--- config.mk ---
export PLATFORM = ihp-sg13g2
export DESIGN_NAME = wb_cmd_master
export DESIGN_NICKNAME = d
export VERILOG_FILES = /design/src/rtl/wb_cmd_master.sv
export SDC_FILE = /design/constraint.sdc
export NUM_CORES = 1
export LEC_CHECK = 0
export BUFFER_PORTS_ARGS = -buffer_cell sg13g2_buf_2
export CORE_MARGIN = 20
export CORE_UTILIZATION = 50
export DETAILED_ROUTE_END_ITERATION = 7
export PLACE_DENSITY = 0.88
export SYNTH_ARGS = -nofsm -noshare
export SYNTH_HDL_FRONTEND = slang
export SYNTH_SLANG_ARGS = --single-unit
--- constraint.sdc ---
create_clock -name clk -period 2.4 [get_ports clk]
set_clock_uncertainty 0.05 [all_clocks]
set_input_delay 0.36 -clock clk [delete_from_list [all_inputs] [get_ports clk]]
set_output_delay 0.36 -clock clk [all_outputs]
set_load 0.01 [all_outputs]
--- src/rtl/wb_cmd_master.sv ---
`default_nettype none
// +-----------------------------------------------------------------------------+
// | wb_cmd_master: valid/ready command stream to single-beat classic Wishbone.  |
// | Rev 1.0 - initial release                                                   |
// +-----------------------------------------------------------------------------+
module wb_cmd_master #(
    parameter int c_DATA_WIDTH = 64,
    parameter int MAX_RETRY    = 3,
    parameter int BACKOFF      = 4,
    parameter int TIMEOUT      = 1024
) (
    input  logic                    clk,
    input  logic                    rstn,
    input  logic                    cmd_valid,
    output logic                    cmd_ready,
    input  logic                    cmd_we,
    input  logic [31:0]             cmd_adr,
    input  logic [7:0]              cmd_sel,
    input  logic [c_DATA_WIDTH-1:0] cmd_dat,
    output logic                    rsp_valid,
    input  logic                    rsp_ready,
    output logic [c_DATA_WIDTH-1:0] rsp_dat,
    output logic [1:0]              rsp_status,
    output logic [31:0]             m_adr_o,
    output logic [c_DATA_WIDTH-1:0] m_dat_o,
    output logic [7:0]              m_sel_o,
    output logic [2:0]              m_cti_o,
    output logic                    m_we_o,
    output logic                    m_cyc_o,
    output logic                    m_stb_o,
    input  logic [c_DATA_WIDTH-1:0] m_dat_i,
    input  logic                    m_ack_i,
    input  logic                    m_err_i,
    input  logic                    m_rty_i
);

    localparam logic [2:0] S_IDLE    = 3'd0;
    localparam logic [2:0] S_SETUP   = 3'd1;
    localparam logic [2:0] S_ACCESS  = 3'd2;
    localparam logic [2:0] S_BACKOFF = 3'd3;
    localparam logic [2:0] S_RESP    = 3'd4;

    localparam logic [1:0] c_ST_OK      = 2'b00;
    localparam logic [1:0] c_ST_ERR     = 2'b01;
    localparam logic [1:0] c_ST_RTY_EXH = 2'b10;
    localparam logic [1:0] c_ST_TIMEOUT = 2'b11;

    localparam logic [15:0] c_RETRY_MAX    = 16'(MAX_RETRY);
    localparam logic [15:0] c_TIMEOUT_LAST = 16'(TIMEOUT - 1);
    localparam logic [15:0] c_BACKOFF_LAST = 16'(BACKOFF - 1);
    localparam logic        c_TIMEOUT_EN   = (TIMEOUT != 0);

    logic [2:0]              r_state;
    logic [2:0]              w_next;
    logic [1:0]              w_status;
    logic [15:0]             r_cnt;
    logic [15:0]             r_retry;
    logic                    w_retry_ok;
    logic                    w_timeout;
    logic                    r_cyc;
    logic                    r_rsp_valid;
    logic [1:0]              r_rsp_status;
    logic [c_DATA_WIDTH-1:0] r_rsp_dat;
    logic [31:0]             r_adr;
    logic [c_DATA_WIDTH-1:0] r_dat;
    logic [7:0]              r_sel;
    logic                    r_we;

    // r_cnt is the ACCESS wait count and the BACKOFF idle count; it restarts on every state change
    assign w_retry_ok = (r_retry < c_RETRY_MAX);
    assign w_timeout  = c_TIMEOUT_EN && (r_cnt == c_TIMEOUT_LAST);

    always_ff @(posedge clk or negedge rstn) begin
        if (!rstn) begin
            r_state <= S_IDLE;
        end else begin
            r_state <= w_next;
        end
    end

    always_comb begin
        w_next   = r_state;
        w_status = c_ST_OK;
        case (r_state)
            S_IDLE: begin
                if (cmd_valid) begin
                    w_next = S_SETUP;
                end
            end
            S_SETUP: begin
                w_next = S_ACCESS;
            end
            S_ACCESS: begin
                if (m_ack_i) begin
                    w_next = S_RESP;
                end else if (m_err_i) begin
                    w_next   = S_RESP;
                    w_status = c_ST_ERR;
                end else if (m_rty_i) begin
                    if (w_retry_ok) begin
                        w_next = S_BACKOFF;
                    end else begin
                        w_next   = S_RESP;
                        w_status = c_ST_RTY_EXH;
                    end
                end else if (w_timeout) begin
                    w_next   = S_RESP;
                    w_status = c_ST_TIMEOUT;
                end
            end
            S_BACKOFF: begin
                if (r_cnt == c_BACKOFF_LAST) begin
                    w_next = S_ACCESS;
                end
            end
            S_RESP: begin
                if (rsp_ready) begin
                    w_next = S_IDLE;
                end
            end
            default: begin
                w_next = S_IDLE;
            end
        endcase
    end

    // Registered outputs are computed from the next state so cyc/stb drop on the sampling edge
    always_ff @(posedge clk or negedge rstn) begin
        if (!rstn) begin
            r_cyc        <= 1'b0;
            r_cnt        <= '0;
            r_retry      <= '0;
            r_rsp_valid  <= 1'b0;
            r_rsp_status <= '0;
            r_rsp_dat    <= '0;
            r_adr        <= '0;
            r_dat        <= '0;
            r_sel        <= '0;
            r_we         <= 1'b0;
        end else begin
            r_cyc <= (w_next == S_ACCESS);
            r_cnt <= (w_next != r_state) ? '0 : r_cnt + 16'd1;
            if ((r_state == S_IDLE) && cmd_valid) begin
                r_adr   <= cmd_adr;
                r_dat   <= cmd_dat;
                r_sel   <= cmd_sel;
                r_we    <= cmd_we;
                r_retry <= '0;
            end
            if ((r_state == S_ACCESS) && (w_next == S_BACKOFF)) begin
                r_retry <= r_retry + 16'd1;
            end
            if ((r_state == S_ACCESS) && (w_next == S_RESP)) begin
                r_rsp_valid  <= 1'b1;
                r_rsp_status <= w_status;
                r_rsp_dat    <= (m_ack_i && !r_we) ? m_dat_i : '0;
            end else if ((r_state == S_RESP) && rsp_ready) begin
                r_rsp_valid <= 1'b0;
            end
        end
    end

    assign cmd_ready  = (r_state == S_IDLE);
    assign rsp_valid  = r_rsp_valid;
    assign rsp_dat    = r_rsp_dat;
    assign rsp_status = r_rsp_status;
    assign m_adr_o    = r_adr;
    assign m_dat_o    = r_dat;
    assign m_sel_o    = r_sel;
    assign m_we_o     = r_we;
    assign m_cyc_o    = r_cyc;
    assign m_stb_o    = r_cyc;
    assign m_cti_o    = 3'b000;

endmodule
`default_nettype wire

==> results of run 1 <==
[per-layer routing]
| layer | up-vias | track usage (%) | routed length [um] |
|---|---|---|---|
| Metal5 | - | 0 | 0 |
| Metal1 | 3148 | - | - |
| Metal2 | 2834 | 26.3 | 19000 |
| Metal3 | 98 | 17.2 | 16400 |
| Metal4 | 0 | 0 | 625 |
[cell families after synthesis]
family / Yosys count
AOI/OAI and AO/OA: 83
xor gates and xnor gates: 15
buffers and inverters: 109
DFF: 194
muxes: 105
other: 1
and+or+nand+nor: 133
[registers in the layout, indices dropped and copies added, names as in the netlist]
| register | flops |
|---|---|
| m_dat_o | 64 |
| rsp_dat | 64 |
| m_we_o | 1 |
| r_retry | 2 |
| m_cyc_o | 1 |
| r_state | 3 |
| rsp_status | 2 |
| m_adr_o | 32 |
| r_cnt | 16 |
| rsp_valid | 1 |
| m_sel_o | 8 |
[worst max path at each step]
stage,start,endpoint,cells after the start
finish,r_state[0],rsp_dat[13],8
global route,r_cnt[5],rsp_dat[62],7
floorplan,m_ack_i,r_cnt[5],8
CTS,r_state[0],rsp_dat[13],8
detailed placement,r_state[2],rsp_dat[12],8
global placement,r_cnt[5],rsp_dat[6],7
[through the flow]
| stage | cells | utilization [%] | hold WS [ps] | power (uW) |
|---|---|---|---|---|
| 2_1_floorplan | 642 | - | 209 | 8340 |
| 3_3_place_gp | 1035 | 62.9 | 221 | 9760 |
| 3_5_place_dp | 1035 | 62.9 | 239 | 9880 |
| 4_1_cts | 1086 | 68.3 | 68.5 | 12900 |
| 5_1_grt | 1086 | 68.3 | 44.7 | 13300 |
| 6_report | 1086 | 68.3 | 95.0 | 12800 |
[where the power goes]
part	switching, uW	internal [uW]	total [uW]
logic	1540	1640	3180
clock network	963	1980	2940
registers	484	6220	6710
[synthesized netlist by cell type (all sizes together)]
master	number	share of area, %
a21o	4	0.35
a21oi	4	0.25
a221oi	1	0.10
a22oi	1	0.075
and2	20	1.3
and3	1	0.088
and4	2	0.20
buf	39	3.5
dfrbpq	194	66
inv	70	2.6
mux2	105	13
nand2	74	3.7
nand2b	2	0.13
nand3	9	0.57
nand3b	1	0.088
nand4	5	0.38
nor2	3	0.20
nor2b	2	0.13
nor3	5	0.41
nor4	4	0.38
o21ai	73	4.6
or2	3	0.19
or4	2	0.20
tielo	1	0.050
xnor2	10	1.0
xor2	5	0.50
[worst min-delay path, cell delays in order]
cell and delay, ps:
sg13g2_buf_2 60, sg13g2_nand2_1 30, sg13g2_o21ai_1 40
[area by class of cell]
cell class              instances  area (sq um)  area share, %
repair buffers                432          3780           19.6
clock buffers                  49          1500           7.82
flip-flops and latches        194          9500           49.4
inverters                      70           381           1.98
tie cells                       3          21.8          0.113
clock inverters                 2          10.9         0.0566
multi-input cells             336          4040           21.0
==> flow_summary_export.csv, run 1 <==
group,metric,value,unit
status,outcome,"finished, violations left",
status,violations,"max-fanout violations",
cts,cts_setup_buffers,0,
yosys,synth_sequential_area_ratio,65.8,%
floorplanning,chipHeight,210,um
final_layout,final_cell_area,19200,sq um
setup_path,worstSetupPathType,"flip-flop to flip-flop",
yosys,netlist_instances,640,
route,dr_total_vias,6080,
setup_path,critical-path-top-cell-by-count,"sg13g2_buf_1",
sta,final_period_minus_worst_setup_slack,1690,ps
grt,maximum_number_of_pins_on_one_net_before_global_route_repair,17,
floorplanning,die-width,210,um
final_layout,diodes,0,
sta,fmax,593,MHz
cts,tritoncts,"built",
setup_path,crit_required,2560,ps
cts,number_of_buffers_created_by_cts,49,
sta,setup_ws,714,ps
grt,wire_length_of_the_first_global_routing_pass,52.3,mm
yosys,yosysUniqueCellTypes,32,
cts,clk_latency_worst_skew_pair,360,ps
place,detailed_place.area,17700,sq um
yosys,synth_comb_area_leader,"multiplexers",
cts,post_cts_resize_count,0,
yosys,synth_xor_area_share,1.51,%
cts,cts.sinks,194,
floorplanning,rows,44,
yosys,synth-warning-count,1,
yosys,synth_mux_area_share,13.2,%
setup_path,critical_path.n_buffers_inverters,3,
sta,number_of_hold_slack_violations_in_the_final_timing_report,0,
route,vias_per_cell,5.60,
route,iteration_0_drc_count_of_the_detailed_router,353,
pwr,pwr_density_cell,667,nW/um^2
pwr,static-leakage-power,0.731,uW
hold_path,timing.hold.worst.class,"primary input to flip-flop",
setup_path,reg2reg_slack,710,ps
setup_path,crit_path_end_kind,"flip-flop",
setup_path,cpLargestDelayFamily,"buffers and inverters",
yosys,synth_simple_gate_area_share,7.93,%
floorplanning,ios,354,
sta,drv_fanout,1,
place,place_ws,757,ps
job,maxCapViolations,0,
setup_path,crit_arrival,1850,ps
sta,setup_total_negative_slack,0,ps
sta,maxSlewHeadroom,89.0,%
pwr,vdd.ir_drop.worst,6.49,mV
setup_path,timing.rr.end,"rsp_dat[13]",
setup_path,max_stage_delay_cell_worst_path,"sg13g2_dfrbpq_1",
sta,rsz0062_at_grt,"no",
route,wl,36.0,mm
hold_path,min-delay-start,"m_dat_i[33]",
route,firstDrtPassIters,4,
floorplanning,taps,0,
yosys,synthesis.area_per_instance,22.6,sq um
setup_path,r2r_cells,8,
route,detail_route.drc_violations,0,
final_layout,syn_to_final_growth,33.3,%
final_layout,commonest_cells_after_routing_fill_and_taps_aside,"sg13g2_buf_2 (351), sg13g2_dfrbpq_1 (194), sg13g2_mux2_1 (105)",
setup_path,timing.critical_path.from_type,"flip-flop",
grt,gr-total-overflow,0,
setup_path,cpPeakStageDelay,240,ps
cts,clock_tree.buffer_depth,3,
sta,finalMaxSlewViolations,0,
floorplanning,start_util,51.2,%
hold_path,worstHoldEndpoint,"rsp_dat[33]",
cts,cts_htree_levels,5,
floorplanning,core_area,28200,sq um
grt,grt.total_usage,10.6,%
route,wl_per_cell,33.1,um
cts,register_clock_pin_slew_on_the_reported_worst_setup_and_hold_paths,30,ps
grt,first_global_vias,6522,
yosys,synth_compound_gate_area_share,5.37,%
grt,antenna_violations_before_repair,0,
yosys,synth_seq_cells,194,
sta,crit_share_post_route,70.2,%
final_layout,final_net_count,1262,
floorplanning,die_area,44100,sq um
setup_path,timing.rr.start,"r_state[0]",
final_layout,most_frequent_standard_cell_in_the_layout_excluding_fill_and_tap_cells,"sg13g2_buf_2",
sta,max_slew.worst_pin.slew,276,ps
cts,cts-hold-fix-buffers,0,
place,gpl.final_weighted_congestion,0.660,
place,detailedPlacementHpwl,29.0,mm
setup_path,crit_chain,"nor2_2 > nand2_1 > nor3_1 > buf_1 > buf_1 > buf_1 > nand2_1 > o21ai_1",
final_layout,drive_above_1_share,37.4,%
sta,report.final.setup_viol,0,
place,io_buffer_count,350,
cts,cts_root_buf,"sg13g2_buf_8",
final_layout,fillCellCount,1194,
route,detail-route-antenna-nets,0,
setup_path,worst-path-max-fanout,8,
yosys,syn-cell-area,14400,sq um
hold_path,worst_hold_path.num_cells,3,
(Power assumes the default switching activity.)
==> inputs of run 2 (changes only) <==
CORE_UTILIZATION = 44   (was 50)
PLACE_DENSITY = 0.82   (was 0.88)
clock period = 1.49 ns   (was 2.4 ns; I/O delays follow)
==> run 2 against run 1 <==
Net effect:
- flip-flop and latch count unchanged
- clock-buffer cell count unchanged
- highest routed layer is now Metal5
- combinational power up 81%
- sequential power up 62%
- routed wire length up 23%
- the flow still finishes with violations (max-fanout violations)
- clock power up 64%
- first-iteration DRC count down 11%
- register-to-register slack worse by 590 ps
- largest power group unchanged
==> flow_summary_export.csv, run 2 (synthesis results as in run 1) <==
group,metric,value,unit
status,outcome,"finished, violations left",
status,violations,"max-fanout violations",
setup_path,worst-path-max-fanout,7,
setup_path,timing.critical_path.from_type,"flip-flop",
sta,report.final.setup_viol,0,
floorplanning,die_area,48900,sq um
cts,tritoncts,"built",
setup_path,crit_chain,"nand4_1 > nor4_2 > buf_1 > a21o_1 > a22oi_1 > buf_1 > and2_1",
cts,clock_tree.buffer_depth,3,
route,firstDrtPassIters,4,
final_layout,final_net_count,1445,
sta,drv_fanout,1,
route,detail_route.drc_violations,0,
route,wl_metal4,2.38,mm
sta,maxSlewHeadroom,89.2,%
grt,grt.metal3_usage,16.5,%
grt,wire_length_of_the_first_global_routing_pass,61.2,mm
sta,crit_share_post_route,91.4,%
hold_path,timing.hold.worst.class,"primary input to flip-flop",
route,wirelength_metal2,23.4,mm
grt,metal2_usage,29.8,%
route,detail-route-antenna-nets,0,
cts,clk_latency_worst_skew_pair,360,ps
sta,setup_total_negative_slack,0,ps
route,vias_per_cell,5.70,
floorplanning,chipHeight,221,um
floorplanning,ios,354,
sta,fmax,734,MHz
pwr,static-leakage-power,0.863,uW
final_layout,diodes,0,
place,place_ws,69.0,ps
sta,fin_worst_hold_slack,23.2,ps
setup_path,crit_arrival,1560,ps
floorplanning,start_util,44.9,%
setup_path,crit_required,1690,ps
sta,final_period_minus_worst_setup_slack,1360,ps
final_layout,syn_to_final_growth,54.2,%
setup_path,critical_path.n_buffers_inverters,2,
final_layout,multiInputGateArea,4050,sq um
setup_path,worstSetupPathType,"flip-flop to flip-flop",
grt,metal4_usage,0.789,%
setup_path,critical-path-top-cell-by-count,"sg13g2_buf_1",
floorplanning,rows,47,
final_layout,fillCellCount,1285,
place,detailedPlacementHpwl,27.9,mm
grt,antenna_violations_before_repair,0,
floorplanning,core_area,32100,sq um
grt,first_global_vias,7359,
final_layout,layout.core_utilization,69.3,%
route,dr_wl_metal3,18.3,mm
pwr,pwr_density_cell,964,nW/um^2
pwr,totalPowerFinal,21500,uW
job,maxCapViolations,0,
place,gpl.final_weighted_congestion,0.611,
sta,number_of_hold_slack_violations_in_the_final_timing_report,0,
setup_path,cpPeakStageDelay,210,ps
grt,grt.total_usage,11.4,%
route,dr_total_vias,7237,
sta,setup_ws,127,ps
pwr,vdd.ir_drop.worst,24.4,mV
final_layout,commonest_cells_after_routing_fill_and_taps_aside,"sg13g2_buf_2 (359), sg13g2_dfrbpq_1 (194), sg13g2_dlygate4sd3_1 (165)",
route,iteration_0_drc_count_of_the_detailed_router,313,
cts,register_clock_pin_slew_on_the_reported_worst_setup_and_hold_paths,30,ps
sta,max_slew.worst_pin.slew,270,ps
grt,maximum_number_of_pins_on_one_net_before_global_route_repair,17,
floorplanning,taps,0,
grt,globalRoute.busiestLayer,"Metal2",
final_layout,most_frequent_standard_cell_in_the_layout_excluding_fill_and_tap_cells,"sg13g2_buf_2",
sta,finalMaxSlewViolations,0,
cts,cts.sinks,194,
grt,gr-total-overflow,0,
cts,cts_root_buf,"sg13g2_buf_8",
final_layout,final-seq-area,9500,sq um
final_layout,drive_above_1_share,33.6,%
setup_path,max_stage_delay_cell_worst_path,"sg13g2_dfrbpq_1",
setup_path,crit_path_end_kind,"flip-flop",
setup_path,cpLargestDelayFamily,"simple AND/OR/NAND/NOR gates",
route,wl,44.2,mm
cts,cts_htree_levels,5,
sta,rsz0062_at_grt,"no",
floorplanning,die-width,221,um
place,io_buffer_count,350,
cts,number_of_buffers_created_by_cts,49,
route,wl_per_cell,34.8,um
run 2: what timing repair did:
item	CTS	global route
hold buffers	152	13
setup endpoints to repair	0	58
setup buffers	0	3
endpoints found under the hold margin	152	13
resized for setup	0	2
run 2: final cells by class:
class / count / area share (%)
inverters: 70 / 1.71
flip-flops and latches: 194 / 42.7
multi-input cells: 336 / 18.2
repair buffers: 615 / 30.5
clock buffers: 49 / 6.75
clock inverters: 2 / 0.0489
tie cells: 3 / 0.0978
run 2: tightest hold or removal path, cell delays in order:
cell            delay (ps)
sg13g2_buf_2            70
sg13g2_a21oi_1          50
sg13g2_o21ai_1          60
run 2: layer usage:
metal | vias to the layer above | part of all wire (%)
Metal2 | 3414 | 53
Metal3 | 294 | 41
Metal4 | 6 | 5.4
Metal5 | - | 0.23
Metal1 | 3523 | -
run 2: final timing paths:
| check | startpoint | end | slack (ps) | depth (start not counted) |
|---|---|---|---|---|
| min in group asynchronous | rstn | rsp_dat[62] | 150 | 2 |
| worst min register to register | r_cnt[0] | r_cnt[0] | 240 | 1 |
| worst max-delay path | r_cnt[4] | r_cnt[7] | 130 | 7 |
| worst max register to register | r_cnt[4] | r_cnt[7] | 130 | 7 |
| worst min-delay path | m_err_i | rsp_status[0] | 20 | 3 |
| max in group asynchronous | rstn | m_dat_o[6] | 700 | 3 |
run 2: power breakdown:
part           internal, uW  switching, uW  total [uW]
Sequential            10000            876       10900
Combinational          3020           2720        5740
Clock                  3190           1630        4830
run 2: through the flow:
step / std cells / instance area [sq um]
global placement: 1050 / 18000
global route: 1269 / 22300
floorplan: 642 / 14500
detailed placement: 1050 / 18000
finish: 1269 / 22300
CTS: 1253 / 22000
==> inputs of run 3 (changes only) <==
--- a/config.mk
+++ b/config.mk
@@ -7,7 +7,8 @@
 export LEC_CHECK = 0
-export BUFFER_PORTS_ARGS = -buffer_cell sg13g2_buf_2
+export BUFFER_PORTS_ARGS = -buffer_cell sg13g2_buf_4
 export CORE_MARGIN = 20
-export CORE_UTILIZATION = 44
+export CORE_UTILIZATION = 45
+export CTS_BUF_LIST = sg13g2_buf_4 sg13g2_buf_8
 export DETAILED_ROUTE_END_ITERATION = 7
-export PLACE_DENSITY = 0.82
+export PLACE_DENSITY = 0.83
 export SYNTH_ARGS = -nofsm -noshare
--- a/constraint.sdc
+++ b/constraint.sdc
@@ -4,2 +4,2 @@
 set_output_delay 0.2235 -clock clk [all_outputs]
-set_load 0.01 [all_outputs]
+set_load 0.1 [all_outputs]
==> run 3 against run 2 <==
Net effect:
- critical path type unchanged
- clock-buffer cell count did not move
- total power rose by 29%
- routed wire length fell by 18%
- the flow still finishes with violations (max-fanout violations)
- flip-flop and latch count did not move
- design area fell by 4.5%
- largest power group is now combinational logic
- critical path depth rose by 1
- sequential power barely moved
- register-to-register slack got worse by 20 ps
- core utilization fell by 0.75 points
- sequential share of layout area rose by 2.0 points
==> flow_summary_export.csv, run 3 (synthesis results as in run 1) <==
group,metric,value,unit
status,outcome,"finished, violations left",
status,violations,"max-fanout violations",
cts,cts_htree_levels,5,
grt,first_global_vias,6681,
grt,antenna_violations_before_repair,0,
final_layout,drive_above_1_share,39.9,%
route,wl_metal4,428,um
route,detail_route.drc_violations,0,
route,iteration_0_drc_count_of_the_detailed_router,213,
final_layout,final_net_count,1285,
setup_path,worst-path-max-fanout,7,
setup_path,cpLargestDelayFamily,"simple AND/OR/NAND/NOR gates",
pwr,static-leakage-power,0.834,uW
pwr,pwr_density_cell,1310,nW/um^2
route,dr_total_vias,6050,
grt,maximum_number_of_pins_on_one_net_before_global_route_repair,17,
hold_path,timing.hold.worst.class,"primary input to flip-flop",
place,detailedPlacementHpwl,29.8,mm
floorplanning,chipHeight,219,um
final_layout,most_frequent_standard_cell_in_the_layout_excluding_fill_and_tap_cells,"sg13g2_buf_4",
final_layout,syn_to_final_growth,47.4,%
route,wirelength_metal2,18.1,mm
pwr,vdd.ir_drop.worst,18.8,mV
pwr,switching_share,41.0,%
setup_path,critical-path-top-cell-by-count,"sg13g2_buf_2",
floorplanning,rows,46,
setup_path,max_stage_delay_cell_worst_path,"sg13g2_dfrbpq_1",
setup_path,crit_path_end_kind,"flip-flop",
pwr,intPower,16400,uW
cts,clk_latency_worst_skew_pair,310,ps
floorplanning,start_util,46.5,%
sta,max_slew.worst_pin.slew,241,ps
final_layout,diodes,0,
setup_path,crit_chain,"nand4_1 > nor4_2 > a21oi_1 > nor2_2 > buf_2 > buf_2 > buf_8 > o21ai_1",
floorplanning,die_area,48000,sq um
floorplanning,ios,354,
route,dr_wl_metal3,17.8,mm
route,detail-route-antenna-nets,0,
setup_path,critical_path.n_buffers_inverters,3,
grt,grt.total_usage,9.98,%
job,maxCapViolations,0,
cts,clock_tree.buffer_depth,3,
grt,wire_length_of_the_first_global_routing_pass,52.8,mm
pwr,totalPowerFinal,27800,uW
setup_path,worstSetupPathType,"flip-flop to flip-flop",
sta,rsz0062_at_grt,"yes",
setup_path,timing.critical_path.from_type,"flip-flop",
floorplanning,core_area,31000,sq um
route,vias_per_cell,5.46,
sta,number_of_hold_slack_violations_in_the_final_timing_report,0,
grt,gr-total-overflow,0,
sta,maxSlewHeadroom,90.4,%
place,gpl.final_weighted_congestion,0.634,
pwr,comb_power_share,47.0,%
route,wl,36.4,mm
place,io_buffer_count,350,
route,wl_per_cell,32.8,um
cts,cts_root_buf,"sg13g2_buf_8",
setup_path,crit_arrival,1520,ps
sta,finalMaxSlewViolations,0,
final_layout,final_cell_area,21300,sq um
setup_path,crit_required,1630,ps
final_layout,commonest_cells_after_routing_fill_and_taps_aside,"sg13g2_buf_4 (356), sg13g2_dfrbpq_1 (194), sg13g2_mux2_1 (105)",
pwr,part_of_the_total_power_dissipated_in_the_clock_network,13.8,%
cts,register_clock_pin_slew_on_the_reported_worst_setup_and_hold_paths,30,ps
pwr,p_switching,11400,uW
cts,cts.sinks,194,
sta,drv_fanout,1,
sta,final_period_minus_worst_setup_slack,1390,ps
sta,report.final.setup_viol,0,
floorplanning,die-width,219,um
route,firstDrtPassIters,4,
cts,tritoncts,"built",
cts,number_of_buffers_created_by_cts,49,
setup_path,cpPeakStageDelay,240,ps
final_layout,fillCellCount,1303,
floorplanning,taps,0,
pwr,seq_power_share,39.2,%
sta,fmax,721,MHz
sta,crit_share_post_route,93.1,%
place,detailed_place.area,20000,sq um
-- run 3: area by class of cell --
class,count,area (sq um),area share (%)
clock buffer,49,1160,5.43
clock inverter,2,10.9,0.0512
inverter,70,381,1.79
multi-input combinational,336,4040,19.0
sequential,194,9500,44.7
tie,3,21.8,0.102
timing repair buffer,455,6160,28.9
-- run 3: worst reg2reg max path, stage delays in order (launching register included) --
cell	delay (ps)
sg13g2_dfrbpq_1	240
sg13g2_nand4_1	180
sg13g2_nor4_2	170
sg13g2_a21oi_1	140
sg13g2_nor2_2	90
sg13g2_buf_2	120
sg13g2_buf_2	120
sg13g2_buf_8	90
sg13g2_o21ai_1	60
-- run 3: final timing paths --
check | slack [ps] | to | depth (start not counted) | startpoint
max | 100 | rsp_dat[1] | 8 | r_cnt[5]
min | 20 | rsp_dat[21] | 3 | m_dat_i[21]
max reg2reg | 100 | rsp_dat[1] | 8 | r_cnt[5]
min reg2reg | 230 | r_cnt[0] | 1 | r_cnt[0]
max in group asynchronous | 710 | rsp_dat[33] | 4 | rstn
min in group asynchronous | 100 | m_dat_o[49] | 1 | rstn
-- run 3: what timing repair did --
action / in CTS / in global routing
hold endpoints to repair: 0 / 6
hold buffers: 0 / 6
setup endpoints to repair: 0 / 13
gates resized for setup: 0 / 3
setup buffers: 0 / 2
-- run 3: routing by layer --
layer   global-route usage [%]  part of all wire [%]
Metal5                       0                  0.16
Metal4                   0.138                   1.2
Metal3                    17.6                    49
Metal2                    22.7                    50
-- run 3: power groups by stage --
stage | Sequential, uW | Clock (uW) | Combinational (uW)
2_1_floorplan | 17600 | 0 | 2690
3_3_place_gp | 10900 | 0 | 12900
3_5_place_dp | 10900 | 0 | 13100
4_1_cts | 10900 | 3890 | 13100
5_1_grt | 11000 | 4120 | 13500
6_report | 10900 | 3840 | 13000
-- run 3: metrics by stage --
step                setup WS (ps)  util [%]  instances  TNS [ps]  hold WS [ps]
finish                        103      68.5       1109         0          24.4
global route                -20.8      68.5       1109      -112         0.407
CTS                          73.7      68.1       1101         0          4.89
detailed placement           79.2      64.4       1050         0           229
global placement              116      64.4       1050         0           223
floorplan                   -80.0         -        642     -2450           209
